<file path="src/rtl/accel_avg_filter_pkg.sv">
// Shared definitions for the accelerometer moving-average filter.
//  - ACC_WIDTH / ACC_LOG2_DEPTH : default sample width and log2 window length
//  - state_e                    : FSM encoding (ST_FLUSH=0, ST_RUN=1), also
//                                 consumed by the downstream game logic
package accel_avg_filter_pkg;

   localparam int ACC_WIDTH      = 16;
   localparam int ACC_LOG2_DEPTH = 3;

   typedef enum logic {
      ST_FLUSH = 1'b0,
      ST_RUN   = 1'b1
   } state_e;

endpackage

</file>
<file path="src/rtl/accel_avg_filter_if.sv">
// Sample/average bundle between the accelerometer front end and the filter.
//  master : drives sample_in, sample_valid, clear; sees avg_out, avg_valid, primed, busy
//  slave  : the filter side
interface accel_avg_filter_if import accel_avg_filter_pkg::*; #(
   parameter int WIDTH = ACC_WIDTH
) ();

   logic [WIDTH-1:0] sample_in;
   logic             sample_valid;
   logic             clear;
   logic [WIDTH-1:0] avg_out;
   logic             avg_valid;
   logic             primed;
   logic             busy;

   modport master (
      output sample_in, sample_valid, clear,
      input  avg_out, avg_valid, primed, busy
   );

   modport slave (
      input  sample_in, sample_valid, clear,
      output avg_out, avg_valid, primed, busy
   );

endinterface

</file>
<file path="src/rtl/accel_sample_ram.sv">
// Circular sample buffer: DEPTH x WIDTH, one asynchronous read port and one
// synchronous write port sharing the address, so a read and a write to the
// same entry in one cycle returns the old contents. No reset: the filter's
// FLUSH state is what zeroes it.
//  clk   : clock
//  we    : write enable
//  addr  : read/write address
//  wdata : write data
//  rdata : current contents of mem[addr]
module accel_sample_ram import accel_avg_filter_pkg::*; #(
   parameter int WIDTH      = ACC_WIDTH,
   parameter int LOG2_DEPTH = ACC_LOG2_DEPTH
) (
   input  logic                  clk,
   input  logic                  we,
   input  logic [LOG2_DEPTH-1:0] addr,
   input  logic [WIDTH-1:0]      wdata,
   output logic [WIDTH-1:0]      rdata
);

   logic [WIDTH-1:0] mem_q [1<<LOG2_DEPTH];

   assign rdata = mem_q[addr];

   always_ff @(posedge clk) begin
      if (we) mem_q[addr] <= wdata;
   end

endmodule

</file>
<file path="src/rtl/accel_avg_filter.sv">
// Moving-average smoother for signed accelerometer samples. Keeps the last
// 2**LOG2_DEPTH accepted samples in a ring buffer and a running sum, and
// publishes floor(sum / DEPTH) one cycle after each accepted sample.
//  clk, rst : clock, synchronous active-high reset
//  bus      : slave side of accel_avg_filter_if
//             sample_in/sample_valid/clear in; avg_out/avg_valid/primed/busy out
module accel_avg_filter import accel_avg_filter_pkg::*; #(
   parameter int WIDTH      = ACC_WIDTH,
   parameter int LOG2_DEPTH = ACC_LOG2_DEPTH
) (
   input  logic               clk,
   input  logic               rst,
   accel_avg_filter_if.slave  bus
);

   localparam int DEPTH = 1 << LOG2_DEPTH;
   localparam int SUM_W = WIDTH + LOG2_DEPTH;

   typedef logic [LOG2_DEPTH-1:0] ptr_t;
   typedef logic [LOG2_DEPTH:0]   fill_t;

   state_e                   state_q,     state_d;
   ptr_t                     wr_ptr_q,    wr_ptr_d;
   fill_t                    fill_cnt_q,  fill_cnt_d;
   logic signed [SUM_W-1:0]  sum_q,       sum_d;
   logic [WIDTH-1:0]         avg_out_q,   avg_out_d;
   logic                     avg_valid_q, avg_valid_d;
   logic                     primed_q,    primed_d;

   logic                     ram_we;
   logic [WIDTH-1:0]         ram_wdata;
   logic [WIDTH-1:0]         old_sample;
   logic signed [SUM_W-1:0]  new_ext, old_ext;

   accel_sample_ram #(.WIDTH(WIDTH), .LOG2_DEPTH(LOG2_DEPTH)) u_ram (
      .clk   (clk),
      .we    (ram_we),
      .addr  (wr_ptr_q),
      .wdata (ram_wdata),
      .rdata (old_sample)
   );

   assign new_ext = {{LOG2_DEPTH{bus.sample_in[WIDTH-1]}}, bus.sample_in};
   assign old_ext = {{LOG2_DEPTH{old_sample[WIDTH-1]}},    old_sample};

   always_comb begin
      state_d     = state_q;
      wr_ptr_d    = wr_ptr_q;
      fill_cnt_d  = fill_cnt_q;
      sum_d       = sum_q;
      avg_out_d   = avg_out_q;
      avg_valid_d = 1'b0;
      primed_d    = primed_q;
      ram_we      = 1'b0;
      ram_wdata   = '0;
      case (state_q)
         ST_FLUSH: begin
            // Zero one entry per cycle; inputs are ignored until the ring is clean.
            ram_we   = 1'b1;
            wr_ptr_d = wr_ptr_q + 1'b1;
            if (wr_ptr_q == ptr_t'(DEPTH-1)) state_d = ST_RUN;
         end
         ST_RUN: begin
            if (bus.clear) begin
               state_d    = ST_FLUSH;
               wr_ptr_d   = '0;
               fill_cnt_d = '0;
               sum_d      = '0;
               avg_out_d  = '0;
               primed_d   = 1'b0;
            end else if (bus.sample_valid) begin
               ram_we    = 1'b1;
               ram_wdata = bus.sample_in;
               wr_ptr_d  = wr_ptr_q + 1'b1;
               // Swap the oldest sample out of the running sum.
               sum_d     = sum_q + new_ext - old_ext;
               if (fill_cnt_q != fill_t'(DEPTH)) fill_cnt_d = fill_cnt_q + 1'b1;
               // Dropping the low bits of a two's-complement sum is an
               // arithmetic shift, i.e. floor toward -inf; the top WIDTH bits
               // always fit because |sum| <= DEPTH * 2**(WIDTH-1).
               avg_out_d   = sum_d[SUM_W-1:LOG2_DEPTH];
               avg_valid_d = 1'b1;
               primed_d    = (fill_cnt_d == fill_t'(DEPTH));
            end
         end
         default: state_d = ST_FLUSH;
      endcase
   end

   always_ff @(posedge clk) begin
      if (rst) begin
         state_q     <= ST_FLUSH;
         wr_ptr_q    <= '0;
         fill_cnt_q  <= '0;
         sum_q       <= '0;
         avg_out_q   <= '0;
         avg_valid_q <= 1'b0;
         primed_q    <= 1'b0;
      end else begin
         state_q     <= state_d;
         wr_ptr_q    <= wr_ptr_d;
         fill_cnt_q  <= fill_cnt_d;
         sum_q       <= sum_d;
         avg_out_q   <= avg_out_d;
         avg_valid_q <= avg_valid_d;
         primed_q    <= primed_d;
      end
   end

   assign bus.avg_out   = avg_out_q;
   assign bus.avg_valid = avg_valid_q;
   assign bus.primed    = primed_q;
   assign bus.busy      = (state_q == ST_FLUSH);

endmodule
</file>
<file path="src/flat_wrapper.sv">
// flat-port wrapper written by rule: the top's interface ports become plain ports
module accel_avg_filter_flat import accel_avg_filter_pkg::*;
#(
   parameter int WIDTH      = ACC_WIDTH,
   parameter int LOG2_DEPTH = ACC_LOG2_DEPTH
)
  (clk, rst, bus_sample_in, bus_sample_valid, bus_clear, bus_avg_out, bus_avg_valid, bus_primed, bus_busy);
  accel_avg_filter_if #(.WIDTH(WIDTH)) bus_i ();
  input  logic clk;
  input  logic rst;
  input wire logic [$bits(bus_i.sample_in)-1:0] bus_sample_in;
  input wire logic [$bits(bus_i.sample_valid)-1:0] bus_sample_valid;
  input wire logic [$bits(bus_i.clear)-1:0] bus_clear;
  output wire logic [$bits(bus_i.avg_out)-1:0] bus_avg_out;
  output wire logic [$bits(bus_i.avg_valid)-1:0] bus_avg_valid;
  output wire logic [$bits(bus_i.primed)-1:0] bus_primed;
  output wire logic [$bits(bus_i.busy)-1:0] bus_busy;
  assign bus_i.sample_in = bus_sample_in;
  assign bus_i.sample_valid = bus_sample_valid;
  assign bus_i.clear = bus_clear;
  assign bus_avg_out = bus_i.avg_out;
  assign bus_avg_valid = bus_i.avg_valid;
  assign bus_primed = bus_i.primed;
  assign bus_busy = bus_i.busy;
  accel_avg_filter #(.WIDTH(WIDTH), .LOG2_DEPTH(LOG2_DEPTH)) u_core (.clk(clk), .rst(rst), .bus(bus_i));
endmodule
</file>
<file path="config.mk">
export PLATFORM = ihp-sg13g2
export DESIGN_NAME = accel_avg_filter_flat
export DESIGN_NICKNAME = d
export VERILOG_FILES = /design/src/rtl/accel_avg_filter_pkg.sv /design/src/rtl/accel_avg_filter_if.sv /design/src/rtl/accel_sample_ram.sv /design/src/rtl/accel_avg_filter.sv /design/src/flat_wrapper.sv
export SDC_FILE = /design/constraint.sdc
export NUM_CORES = 1
export LEC_CHECK = 0
export ABC_CLOCK_PERIOD_IN_PS = 2600
export BUFFER_PORTS_ARGS = -buffer_cell sg13g2_buf_1
export CAP_MARGIN = 20
export CORE_ASPECT_RATIO = 0.75
export CORE_MARGIN = 24
export CORE_UTILIZATION = 50
export CTS_CLUSTER_DIAMETER = 120
export CTS_CLUSTER_SIZE = 8
export DETAILED_ROUTE_END_ITERATION = 6
export PLACE_DENSITY = 0.83
export SLEW_MARGIN = 10
export SYNTH_ARGS = -nofsm -noshare
export SYNTH_HDL_FRONTEND = slang
export SYNTH_SLANG_ARGS = --single-unit
export TNS_END_PERCENT = 5
</file>
<file path="constraint.sdc">
create_clock -name clk -period 2.6 [get_ports clk]
set_clock_uncertainty 0.2 [all_clocks]
set_input_delay 0.26 -clock clk [delete_from_list [all_inputs] [get_ports clk]]
set_output_delay 0.26 -clock clk [all_outputs]
set_load 0.01 [all_outputs]
</file>
; After elaboration in Yosys (flattened, before gate mapping)
; Memory sizes are Yosys's and may differ from the RTL's. A register that Yosys moved wholly into a read port is not among the register bits.
; Cells that the tools add are included.
[word_totals]
ramBits = 128
register_bits = 45
elab_cells = 48
inputBits = 20
memories = 1
out_inout_bits = 19
[mem_list]
columns = name, depth, word_bits, read_ports, rd_ports_with_merged_regs, write_ports, line_no
row1 = u_core.u_ram.mem_q, 8, 16, 1, 1, 1, accel_sample_ram.sv:21  ; logic [WIDTH-1:0] mem_q [1<<LOG2_DEPTH];
[op_classes]
addsub = 4
bitwise_logic = 1
n_reduce_logical = 3
n_eq_ne = 4
muxes = 28
[op_table]
columns = operator, count
row1 = 2-to-1 mux 16 bit, 5
row2 = 2-to-1 mux 19 bit, 2
row3 = 2-to-1 mux 4 bit, 6
row4 = adder 19 x 16 -> 19 bit, 1
row5 = subtractor 19 x 16 -> 19 bit, 1
row6 = 2-to-1 mux 3 bit, 4
row7 = 2-to-1 mux 1 bit, 8
row8 = case mux 3 bit (2 select lines), 1
row9 = adder 4 x 1 -> 4 bit (second input constant), 1
row10 = == test 4 bit (second input constant), 1
row11 = != test 4 bit (second input constant), 1
row12 = case mux 1 bit (2 select lines), 2
row13 = adder 3 x 1 -> 3 bit (second input constant), 1
row14 = == test 3 bit (second input constant), 1
row15 = != test 3 bit (second input constant), 1
row16 = AND reduction 2 bit, 1
row17 = nonzero test 2 bit, 1
row18 = OR reduction 2 bit, 1
row19 = NOT 1 bit, 1

; Logic depth before layout (Yosys ltp)
; Gate-level depths: netlist (run 1).
[logic_depth]
ltp_word = 8
ltp_mapped = 19
mapped_depth_nobuf = 14

; Hierarchy
; From an unflattened synthesis (run 1), not the netlist that was laid out.
[unflattened]
cells_unflattened = 904
hier_area_um2 = 16950.7
[by_module_without_submodules]
columns = mod, cells_each, area_each_um2, instances, seq_area_each_um2
row1 = accel_sample_ram, 427, 11209.0, 1, 6270.6
row2 = accel_avg_filter, 477, 5741.7, 1, 1420.7

; Worst setup path before layout (run 1)
; OpenSTA, ideal clock, no wires.
[synth_path]
path_kind = reg-to-reg
start = register with a tool-made name
end = register u_core.avg_out_q[15] (netlist: u_core.bus.avg_out[15])
synth_period_minus_slack_ns = 2.689
path_stages_with_launch = 17
arrival_ns = 2.368
path_slack_ns = -0.089
setup_ns = 0.121
path_buffers = 3
required_ns = 2.279
path_cell_list = dfrbpq_1 > buf_16 > buf_16 > mux4_1 > mux2_2 > xnor2_1 > a221oi_1 > o21ai_1 > and4_1 > buf_8 > nor3_2 > nor4_2 > a21oi_2 > o21ai_1 > mux2_1 > o21ai_1 > nor2b_1
[synth_rtl]
columns = item, line_no
row1 = to (signal assigned), accel_avg_filter.sv:104  ; avg_out_q <= avg_out_d;
row2 = to (decl), accel_avg_filter.sv:26  ; logic [WIDTH-1:0] avg_out_q, avg_out_d;

==> summary.txt, run 1 <==
Status
  – Status: complete, but fails checks
  – Violated checks: max-fanout violations, negative setup slack

Yosys
  – Leading area contributor after synthesis: dfrbpq_1
  – Leading post-synthesis cells by cell area: dfrbpq_1, mux4_1, o21ai_1
  – Synth unique cells: 37
  – Top-count cell post-synth: dfrbpq_1
  – Leading post-synthesis cells by instance count: dfrbpq_1, nand2_1, o21ai_1
  – Flops & latches, synth: 160
  – Sequential share of the synthesized area: 46.2%
  – Synth top area share: 46.2%
  – YS warnings: 1
  – Top FF cell, synth: dfrbpq_1
  – Syn avg cell area: 17.1 µm²
  – Syn Std Cell Area: 0.0170 mm²
  – Post-Synthesis Cells: 991

CTS
  – H-tree levels: 5
  – Clk sinks: 160
  – Clock root buffer: buf_8
  – TritonCTS clock tree: built
  – Clock buffer count from CTS: 49
  – Reg clk slew, reported paths: 0.03 ns
  – Max clock buf depth: 3
  – Worst-Skew Late Latency: 0.37 ns

STA
  – Final period util: 114%
  – Hold WS: 0.0341 ns
  – RSZ-0062 raised after global routing: yes
  – Max-fanout violation count: 1
  – Final hold violation count: 0
  – Setup WS post-layout: -0.377 ns
  – Total negative slack: -2.44 ns
  – Max Slew Vio Count: 0
  – Slew margin rel.: 83.8%
  – Final worst path period need: 2.98 ns
  – Max Clk Rate: 0.336 GHz
  – Final setup violation count: 11
  – Worst Max-Slew Pin Slew: 0.406 ns

Final layout
  – Multi-input logic area: 0.00806 mm²
  – Share of cells above drive strength 1: 7.59%
  – P&R area growth vs syn: 21.7%
  – FF+latch area: 0.00784 mm²
  – # diodes: 0
  – Layout Nets: 1352
  – Fill cell count: 1543
  – Layout Cells excl Fill: 1331
  – Finished Core Util: 62.7%

Drt
  – Drt total wl: 34.7 mm
  – Initial drt markers: 450
  – Avg Vias per Cell: 6.10
  – 1st-pass router iterations: 4
  – Routed wl Metal4: 1.68 mm
  – DRT antenna net count: 0
  – Via count: 8124
  – Routed len/inst: 26.0 µm
  – DR DRC count: 0
  – WL Metal2: 17.3 mm
  – Wire length on Metal3: 15.6 mm

Floorplanning
  – Initial Util: 51.5%
  – Core area: 0.0330 mm²
  – DIE AREA: 0.0541 mm²
  – Die X: 261 µm
  – Die height: 208 µm
  – Ports: 39
  – Row count: 41
  – Tapcells: 0

Power
  – Leakage: 915 nW
  – Peak VDD IR: 0.00991 V
  – Pwr Density: 315 mW/mm²

Placed design
  – Placed Cells incl. Taps: 1264
  – Post-place setup slack: -0.316 ns
  – PortBufs: 38
  – HPWL Detailed: 25.2 mm
  – RePlAce Congestion: 0.498

GRT
  – Total track usage: 8.47%
  – Remaining global-route overflow: 0
  – Largest net degree at the start of global routing: 17
  – Vias in the first global route: 8075
  – Antenna violations before repair: 0
  – First-pass GRT wire length: 54.0 mm

Hold path
  – Hold worst-path end: u_core.wr_ptr_q[0]
  – Hold Crit Class: input port to register
  – Hold depth: 4
  – HP Start: bus_sample_valid

Worst setup path
  – Worst Path Required: 2.64 ns
  – Critical Path Stages: 18
  – Most used cell, CP: o21ai_1
  – CP max FO: 6
  – Slowest cell on the critical path: mux4_1
  – CP Cell Sequence: buf_8 > mux4_1 > mux2_2 > xnor2_1 > nand2_2 > a221oi_1 > o21ai_1 > buf_2 > a21o_2 > buf_8 > nor4_2 > buf_1 > or4_1 > a21oi_2 > a221oi_1 > o21ai_1 > xnor2_1 > o21ai_1
  – Delay-heaviest family, CP: compound AO/OA/AOI/OAI gates
  – Crit path buf inv count: 4
  – Max stage delay on crit path: 0.23 ns
  – WS Path Type: register to register
  – CP Capture Type: register
  – RR Endpoint: u_core.bus.avg_out[7]
  – Critical path arrival: 3.01 ns
  – Cells on worst reg2reg path: 18
  – Register-to-Register Setup Slack: -0.38 ns
  – Crit start category: register

Job
  – Max-cap violations: 0
==> cells by family (layout without fill, tap and decap cells) <==
kind of cell	Yosys count	after routing	synth area share, %
buf+inv	139	320	6.49
xor+xnor	54	54	4.62
other cells	1	160	0.0428
compound gates	218	218	12.5
mux	97	97	14.2
flops	160	160	46.2
simple gates	322	322	16.0
==> cell type report <==
type	instances	area share, %
Multi-Input combinational cell	691	39.0
Timing Repair Buffer	228	8.96
Tie cell	160	5.62
Clock buffer	50	7.32
Sequential cell	160	38.0
Inverter	42	1.11
==> flip-flops by register name, indices dropped and copies added, names as in the netlist, named ones only <==
signal                cells
u_core.u_ram.mem_q      128
u_core.fill_cnt_q         4
u_core.state_q            1
u_core.bus.avg_out       16
u_core.bus.primed         1
u_core.sum_q              3
u_core.bus.avg_valid      1
u_core.wr_ptr_q           3
==> repair_timing <==
action                                  in CTS  in global routing
hold buffers                                 2                  0
pin swaps                                   24                 21
resized for setup                            8                 14
hold endpoints to repair                     3                  0
setup buffers                                7                  9
endpoints found under the setup margin      11                 14
==> worst max path at each step <==
| stage | from | end | slack [ns] |
|---|---|---|---|
| CTS | register | u_core.bus.avg_out[9] | -0.26 |
| global route | register | u_core.bus.avg_out[7] | -0.50 |
| detailed placement | register | u_core.bus.avg_out[9] | -0.32 |
| global placement | register | u_core.bus.avg_out[9] | -0.16 |
| floorplan | register | u_core.bus.avg_out[15] | -0.05 |
| finish | register | u_core.bus.avg_out[7] | -0.38 |
==> layer usage <==
metal   vias to the layer above  global-route usage, %  part of all wire, %
Metal2                     3718                   20.7                   50
Metal1                     4091                      -                    -
Metal5                        -                      0                 0.24
Metal4                        7                  0.204                  4.8
Metal3                      308                   13.8                   45
==> placed cells by master, fill, tap and decap left out, types with 22 or more instances in the layout <==
cell,count
buf_1,200
tiehi,160
dfrbpq_1,159
nand2_1,141
o21ai_1,134
nor2_1,63
mux2_1,62
xnor2_1,43
inv_1,42
buf_8,40
a21oi_1,38
mux4_1,32
nand3_1,22
==> worst min-delay path: stages <==
cell     delay (ns)
buf_1          0.11
nor2_1         0.05
a22oi_1        0.10
nor2_1         0.05
==> power by group <==
part           switching [mW]  total (mW)  internal [mW]
Combinational           0.258       0.484          0.226
Clock                   0.841        2.67           1.83
Sequential             0.0117        3.36           3.35
==> stage by stage <==
step | total power, mW | area, µm²
after CTS | 6.50 | 20500
final | 6.52 | 20700
after global placement | 3.82 | 18900
after global routing | 6.68 | 20700
after detailed placement | 3.83 | 18900
after floorplan | 3.74 | 18100
(Power assumes the default switching activity.)
==> inputs of run 2 (changes only) <==
- ABC_CLOCK_PERIOD_IN_PS: 2600 -> 3750
- PLACE_DENSITY: 0.83 -> 0.81
- TNS_END_PERCENT: 5 -> 20
- clock period: 2.6 -> 3.75 ns (I/O delays scaled with it)
==> summary.txt, run 2 (synthesis gave the netlist of run 1 again) <==
Final layout
  – # diodes: 0 (unchanged)
  – Most common cell after layout, fill and taps aside: tiehi
  – Share of cells above drive strength 1: 5.50% (-2.1 points)
  – Layout Nets: 1221 (-9.7%)
  – Fill cell count: 1656 (+7.3%)
  – Layout Cells excl Fill: 1199 (-9.9%)
  – Max reg flops: 128 (unchanged)
  – Most frequent cells in the layout: tiehi, dfrbpq_1, nand2_1
  – Top reg by flops: u_core.u_ram.mem_q
  – Finished Core Util: 59.1% (-3.6 points)
  – P&R area growth vs syn: 14.7%

CTS
  – Worst-Skew Late Latency: 0.38 ns (about the same)
  – TritonCTS clock tree: built
  – Setup Buffers After CTS: 0 (-7)
  – Reg clk slew, reported paths: 0.03 ns (about the same)
  – Clock buffer count from CTS: 49 (unchanged)
  – Max clock buf depth: 3 (unchanged)
  – Clock root buffer: buf_8
  – Clk sinks: 160 (unchanged)
  – H-tree levels: 5 (unchanged)

Worst setup path
  – WS Path Type: register to register
  – RR Endpoint: u_core.bus.avg_out[11]
  – CP Capture Type: register
  – Most used cell, CP: o21ai_1
  – CP max FO: 8 (+2)
  – Slowest cell on the critical path: dfrbpq_2
  – Worst Path Required: 3.80 ns (+1.16 ns)
  – Cells on worst reg2reg path: 17 (-1)
  – Critical path arrival: 3.47 ns (+0.46 ns)
  – Crit start category: register
  – CP Cell Sequence: buf_1 > buf_2 > buf_1 > mux4_1 > mux2_1 > o21ai_1 > nand2_1 > xnor2_1 > o21ai_1 > o21ai_1 > nand3_1 > nor4_2 > o21ai_1 > o21ai_1 > a21oi_1 > or4_1 > nand3_1
  – Max stage delay on crit path: 0.28 ns (+0.05 ns)
  – Register-to-Register Setup Slack: 0.33 ns (+0.71 ns)

STA
  – Final period util: 91.1% (-23 points)
  – Slew margin rel.: 85.1% (+1.3 points)
  – Max Clk Rate: 0.293 GHz (-13%)
  – Final worst path period need: 3.42 ns (+0.441 ns)
  – Final hold violation count: 0 (unchanged)
  – Final setup violation count: 0 (-11)
  – RSZ-0062 raised after global routing: no
  – Setup WS post-layout: 0.332 ns (+0.709 ns)
  – Worst Max-Slew Pin Slew: 0.373 ns (-0.0328 ns)
  – Max-fanout violation count: 1 (unchanged)
  – Total negative slack: 0 ns (+2.44 ns)
  – Max Slew Vio Count: 0 (unchanged)

Floorplanning
  – Die X: 261 µm (unchanged)
  – Initial Util: 51.5% (unchanged)
  – Die height: 208 µm (unchanged)
  – DIE AREA: 0.0541 mm² (unchanged)
  – Tapcells: 0 (unchanged)
  – Ports: 39 (unchanged)
  – Row count: 41 (unchanged)
  – Core area: 0.0330 mm² (unchanged)

Hold path
  – Hold depth: 2 (-2)
  – Hold Crit Class: register to register
  – Hold worst-path end: u_core.u_ram.mem_q[4][12]
  – HP Start: u_core.u_ram.mem_q[4][12]

Job
  – Max-cap violations: 0 (unchanged)

Power
  – Combinational power share: 6.3% (-1.1 points)
  – Pwr Density: 229 mW/mm² (-28%)
  – Power share of the sequential group: 52.4% (+0.8 points)
  – P_int: 3.71 mW (-31%)
  – Fraction of power spent switching nets: 16.6% (-0.43 points)
  – Total power: 4.45 mW (-32%)
  – Leakage: 962 nW (+5.1%)
  – Peak VDD IR: 0.00389 V (-61%)
  – Clk network pwr share: 41.2% (+0.2 points)
  – NetSw: 0.740 mW (-33%)

Placed design
  – PortBufs: 38 (unchanged)
  – RePlAce Congestion: 0.495 (-0.78%)
  – Placed Cells incl. Taps: 1150 (-9.0%)
  – Post-place setup slack: 0.273 ns (+0.588 ns)
  – HPWL Detailed: 23.2 mm (-8.0%)

Status
  – Violated checks: max-fanout violations
  – Status: complete, but fails checks

Drt
  – Avg Vias per Cell: 6.12 (+0.30%)
  – 1st-pass router iterations: 4 (unchanged)
  – DR DRC count: 0 (unchanged)
  – Initial drt markers: 373 (-17%)
  – DRT antenna net count: 0 (unchanged)
  – Via count: 7340 (-9.7%)
  – Drt total wl: 31.0 mm (-11%)
  – Routed len/inst: 25.8 µm (-0.89%)
  – Wire length on Metal3: 14.6 mm (-6.7%)
  – Routed wl Metal4: 878 µm (-48%)
  – WL Metal2: 15.5 mm (-10%)

GRT
  – Antenna violations before repair: 0 (unchanged)
  – Remaining global-route overflow: 0 (unchanged)
  – Total track usage: 7.61% (-0.86 points)
  – Vias in the first global route: 7539 (-6.6%)
  – First-pass GRT wire length: 48.9 mm (-9.4%)
  – Largest net degree at the start of global routing: 17 (unchanged)
## run 2: cell types whose count changed in the layout (fill, tap and decap cells not counted), moves of 2 or more
cell,before,now
buf_8,40,33
buf_4,5,0
buf_1,200,95
a21oi_2,7,3
dlygate4sd3_1,2,0
a21oi_1,38,42
buf_2,15,2
## run 2: critical path: cells and delay by family, from the launching register on
kind                      cells  cell delay (ns)
xor gates and xnor gates      1             0.16
and+or+nand+nor               5             0.71
AOI/OAI and AO/OA             6             0.82
buffers and inverters         3             0.70
DFF                           1             0.28
muxes                         2             0.43
## run 2: how the worst max path moves through the flow
stage / start / end / slack [ns]
final: register / u_core.bus.avg_out[11] / 0.33
after global routing: register / u_core.bus.avg_out[15] / 0.1
after CTS: register / u_core.bus.avg_out[11] / 0.24
after detailed placement: register / u_core.bus.avg_out[15] / 0.27
after global placement: register / u_core.bus.avg_out[15] / 0.36
after floorplan: register / u_core.bus.avg_out[15] / 1.06
## run 2: per-stage QoR
| stage | hold slack (ns) | cell area [µm²] |
|---|---|---|
| finish | 0.0795 | 19500 |
| global route | 0.0930 | 19500 |
| CTS | 0.0818 | 19500 |
| detailed placement | 0.0759 | 18000 |
| global placement | 0.0712 | 18000 |
| floorplan | 0.0622 | 18100 |
## run 2: timing repair
item,in CTS,in global routing
resized for setup,0,1
hold buffers,0,0
setup endpoints to repair,0,3
## run 2: metal layers
| metal | vias up | share of wire [%] | GRT usage, % |
|---|---|---|---|
| Metal5 | - | 0 | 0 |
| Metal4 | 0 | 2.8 | 0.0163 |
| Metal3 | 169 | 47 | 13.1 |
| Metal2 | 3349 | 50 | 17.9 |
| Metal1 | 3822 | - | - |
## run 2: layout make-up
| type | count | area, µm² | area share [%] |
|---|---|---|---|
| Sequential cell | 160 | 7840 | 40.3 |
| Tie cell | 160 | 1160 | 5.97 |
| Clock buffer | 49 | 1500 | 7.73 |
| Inverter | 42 | 229 | 1.17 |
| Timing Repair Buffer | 97 | 708 | 3.64 |
| Multi-Input combinational cell | 691 | 8020 | 41.2 |
## run 2: power groups by stage
| stage | clock network (mW) | logic, mW | registers (mW) |
|---|---|---|---|
| final | 1.84 | 0.282 | 2.33 |
| after global routing | 1.92 | 0.305 | 2.33 |
| after CTS | 1.84 | 0.274 | 2.33 |
| after detailed placement | 0 | 0.271 | 2.35 |
| after global placement | 0 | 0.266 | 2.35 |
| after floorplan | 0 | 0.246 | 2.35 |
==> inputs of run 3 (changes only) <==
- CORE_ASPECT_RATIO: 0.75 -> 0.7
==> summary.txt, run 3 (synthesis gave the netlist of run 1 again) <==
CTS
  – Hold buffers post-CTS: 0 (unchanged)
  – Clock root buffer: buf_8
  – Setup Buffers After CTS: 0 (unchanged)
  – Clk sinks: 160 (unchanged)
  – Reg clk slew, reported paths: 0.03 ns (about the same)
  – Max clock buf depth: 3 (unchanged)
  – Post_cts resized: 0 (unchanged)
  – H-tree levels: 5 (unchanged)
  – TritonCTS clock tree: built
  – Worst-Skew Late Latency: 0.37 ns (about the same)
  – Clock buffer count from CTS: 49 (unchanged)

Worst setup path
  – CP Cell Sequence: buf_2 > buf_2 > buf_1 > mux4_1 > mux2_1 > o21ai_1 > nand2_1 > o21ai_1 > a21oi_1 > a21oi_1 > nand3_1 > nand3b_1 > a21oi_2 > o21ai_1 > mux2_1 > o21ai_1 > nor2b_1
  – Critical path arrival: 3.58 ns (+0.11 ns)
  – Most used cell, CP: o21ai_1
  – CP max FO: 8 (unchanged)
  – Worst Path Required: 3.80 ns (about the same)
  – Delay-heaviest family, CP: compound AO/OA/AOI/OAI gates
  – Crit path buf inv count: 3 (unchanged)
  – Slowest cell on the critical path: buf_1
  – CP Capture Type: register
  – WS Path Type: register to register
  – Max stage delay on crit path: 0.33 ns (+0.05 ns)
  – Crit start category: register

Final layout
  – Layout Nets: 1220 (-0.082%)
  – Share of cells above drive strength 1: 5.43% (-0.079 points)
  – Top reg by flops: u_core.u_ram.mem_q
  – Max reg flops: 128 (unchanged)
  – Layout Cells excl Fill: 1198 (-0.083%)
  – Most frequent cells in the layout: dfrbpq_1, tiehi, nand2_1
  – # diodes: 0 (unchanged)
  – Finished Core Util: 58.5% (-0.53 points)
  – Design area: 0.0195 mm² (about the same)
  – P&R area growth vs syn: 14.6% (about the same)

Floorplanning
  – Die X: 268 µm (+2.9%)
  – Row count: 40 (-2.4%)
  – Tapcells: 0 (unchanged)
  – DIE AREA: 0.0542 mm² (+0.18%)
  – Core area: 0.0332 mm² (+0.86%)
  – Die height: 202 µm (-2.6%)
  – Initial Util: 51.0% (-0.44 points)
  – Ports: 39 (unchanged)

STA
  – Max Clk Rate: 0.283 GHz (-3.1%)
  – Final setup violation count: 0 (unchanged)
  – Total negative slack: 0 ns (unchanged)
  – Final period util: 94.1% (+2.9 points)
  – Final hold violation count: 0 (unchanged)
  – Slew margin rel.: 81.1% (-4.0 points)
  – Max Slew Vio Count: 0 (unchanged)
  – RSZ-0062 raised after global routing: no
  – Worst Max-Slew Pin Slew: 0.474 ns (+0.100 ns)
  – Final worst path period need: 3.53 ns (+0.110 ns)
  – Max-fanout violation count: 1 (unchanged)

Placed design
  – RePlAce Congestion: 0.496 (+0.30%)
  – HPWL Detailed: 23.6 mm (+1.9%)
  – Placed Cells incl. Taps: 1149 (-0.087%)
  – PortBufs: 38 (unchanged)
  – Placed Area: 0.0179 mm² (about the same)

Power
  – Total power: 4.46 mW (+0.17%)
  – Leakage: 982 nW (+2.1%)
  – Peak VDD IR: 0.00533 V (+37%)
  – Pwr Density: 229 mW/mm² (+0.22%)

Drt
  – Initial drt markers: 490 (+31%)
  – Drt total wl: 31.3 mm (+1.1%)
  – Routed len/inst: 26.1 µm (+1.2%)
  – Avg Vias per Cell: 6.30 (+3.0%)
  – DR DRC count: 0 (unchanged)
  – 1st-pass router iterations: 5 (+1)
  – DRT antenna net count: 0 (unchanged)
  – Via count: 7553 (+2.9%)

GRT
  – Vias in the first global route: 7637 (+1.3%)
  – First-pass GRT wire length: 49.7 mm (+1.6%)
  – Largest net degree at the start of global routing: 17 (unchanged)
  – Antenna violations before repair: 0 (unchanged)
  – Total track usage: 7.62% (about the same)
  – Remaining global-route overflow: 0 (unchanged)

Hold path
  – Hold Crit Class: register to register

Status
  – Status: complete, but fails checks
  – Violated checks: max-fanout violations

Job
  – Max-cap violations: 0 (unchanged)
-- run 3: power breakdown --
part           switching, mW  internal, mW  total [mW]
Sequential           0.00915          2.32        2.33
Clock                  0.577          1.26        1.84
Combinational          0.162         0.122       0.284
Total                  0.748          3.71        4.46
-- run 3: area by class of cell --
| type | instances | area [µm²] |
|---|---|---|
| inverter | 42 | 229 |
| clock buffer | 49 | 1500 |
| tie | 160 | 1160 |
| sequential | 160 | 7840 |
| multi-input combinational | 691 | 8020 |
| timing repair buffer | 96 | 700 |
| fill | 1663 | 13800 |
-- run 3: final timing paths --
kind                              from                         to  slack [ns]  cells past startpoint
max                           register     u_core.bus.avg_out[15]        0.22                     17
min          u_core.u_ram.mem_q[2][12]  u_core.u_ram.mem_q[2][12]        0.08                      2
max reg2reg                   register     u_core.bus.avg_out[15]        0.22                     17
min reg2reg  u_core.u_ram.mem_q[2][12]  u_core.u_ram.mem_q[2][12]        0.08                      2
-- run 3: metal layers --
metal	wire (µm)	vias up	global-route usage [%]	part of all wire [%]
Metal1	-	3816	-	-
Metal4	1080	4	0.0551	3.5
Metal3	15000	221	13.2	48
Metal2	15200	3512	17.6	49
Metal5	8	-	0	0.026
-- run 3: worst register-to-register path, stage by stage (launching register included) --
cell and delay [ns]:
dfrbpq_1 0.25, buf_2 0.18, buf_2 0.21, buf_1 0.33
mux4_1 0.32, mux2_1 0.18, o21ai_1 0.21, nand2_1 0.17
o21ai_1 0.17, a21oi_1 0.11, a21oi_1 0.19, nand3_1 0.12
nand3b_1 0.08, a21oi_2 0.05, o21ai_1 0.22, mux2_1 0.22
o21ai_1 0.09, nor2b_1 0.11
-- run 3: stage by stage --
stage | setup WS [ns] | hold slack [ns]
detailed placement | 0.334 | 0.0765
global placement | 0.458 | 0.0706
global route | 0.0439 | 0.0988
finish | 0.222 | 0.0819
floorplan | 1.06 | 0.0622
CTS | 0.298 | 0.0835
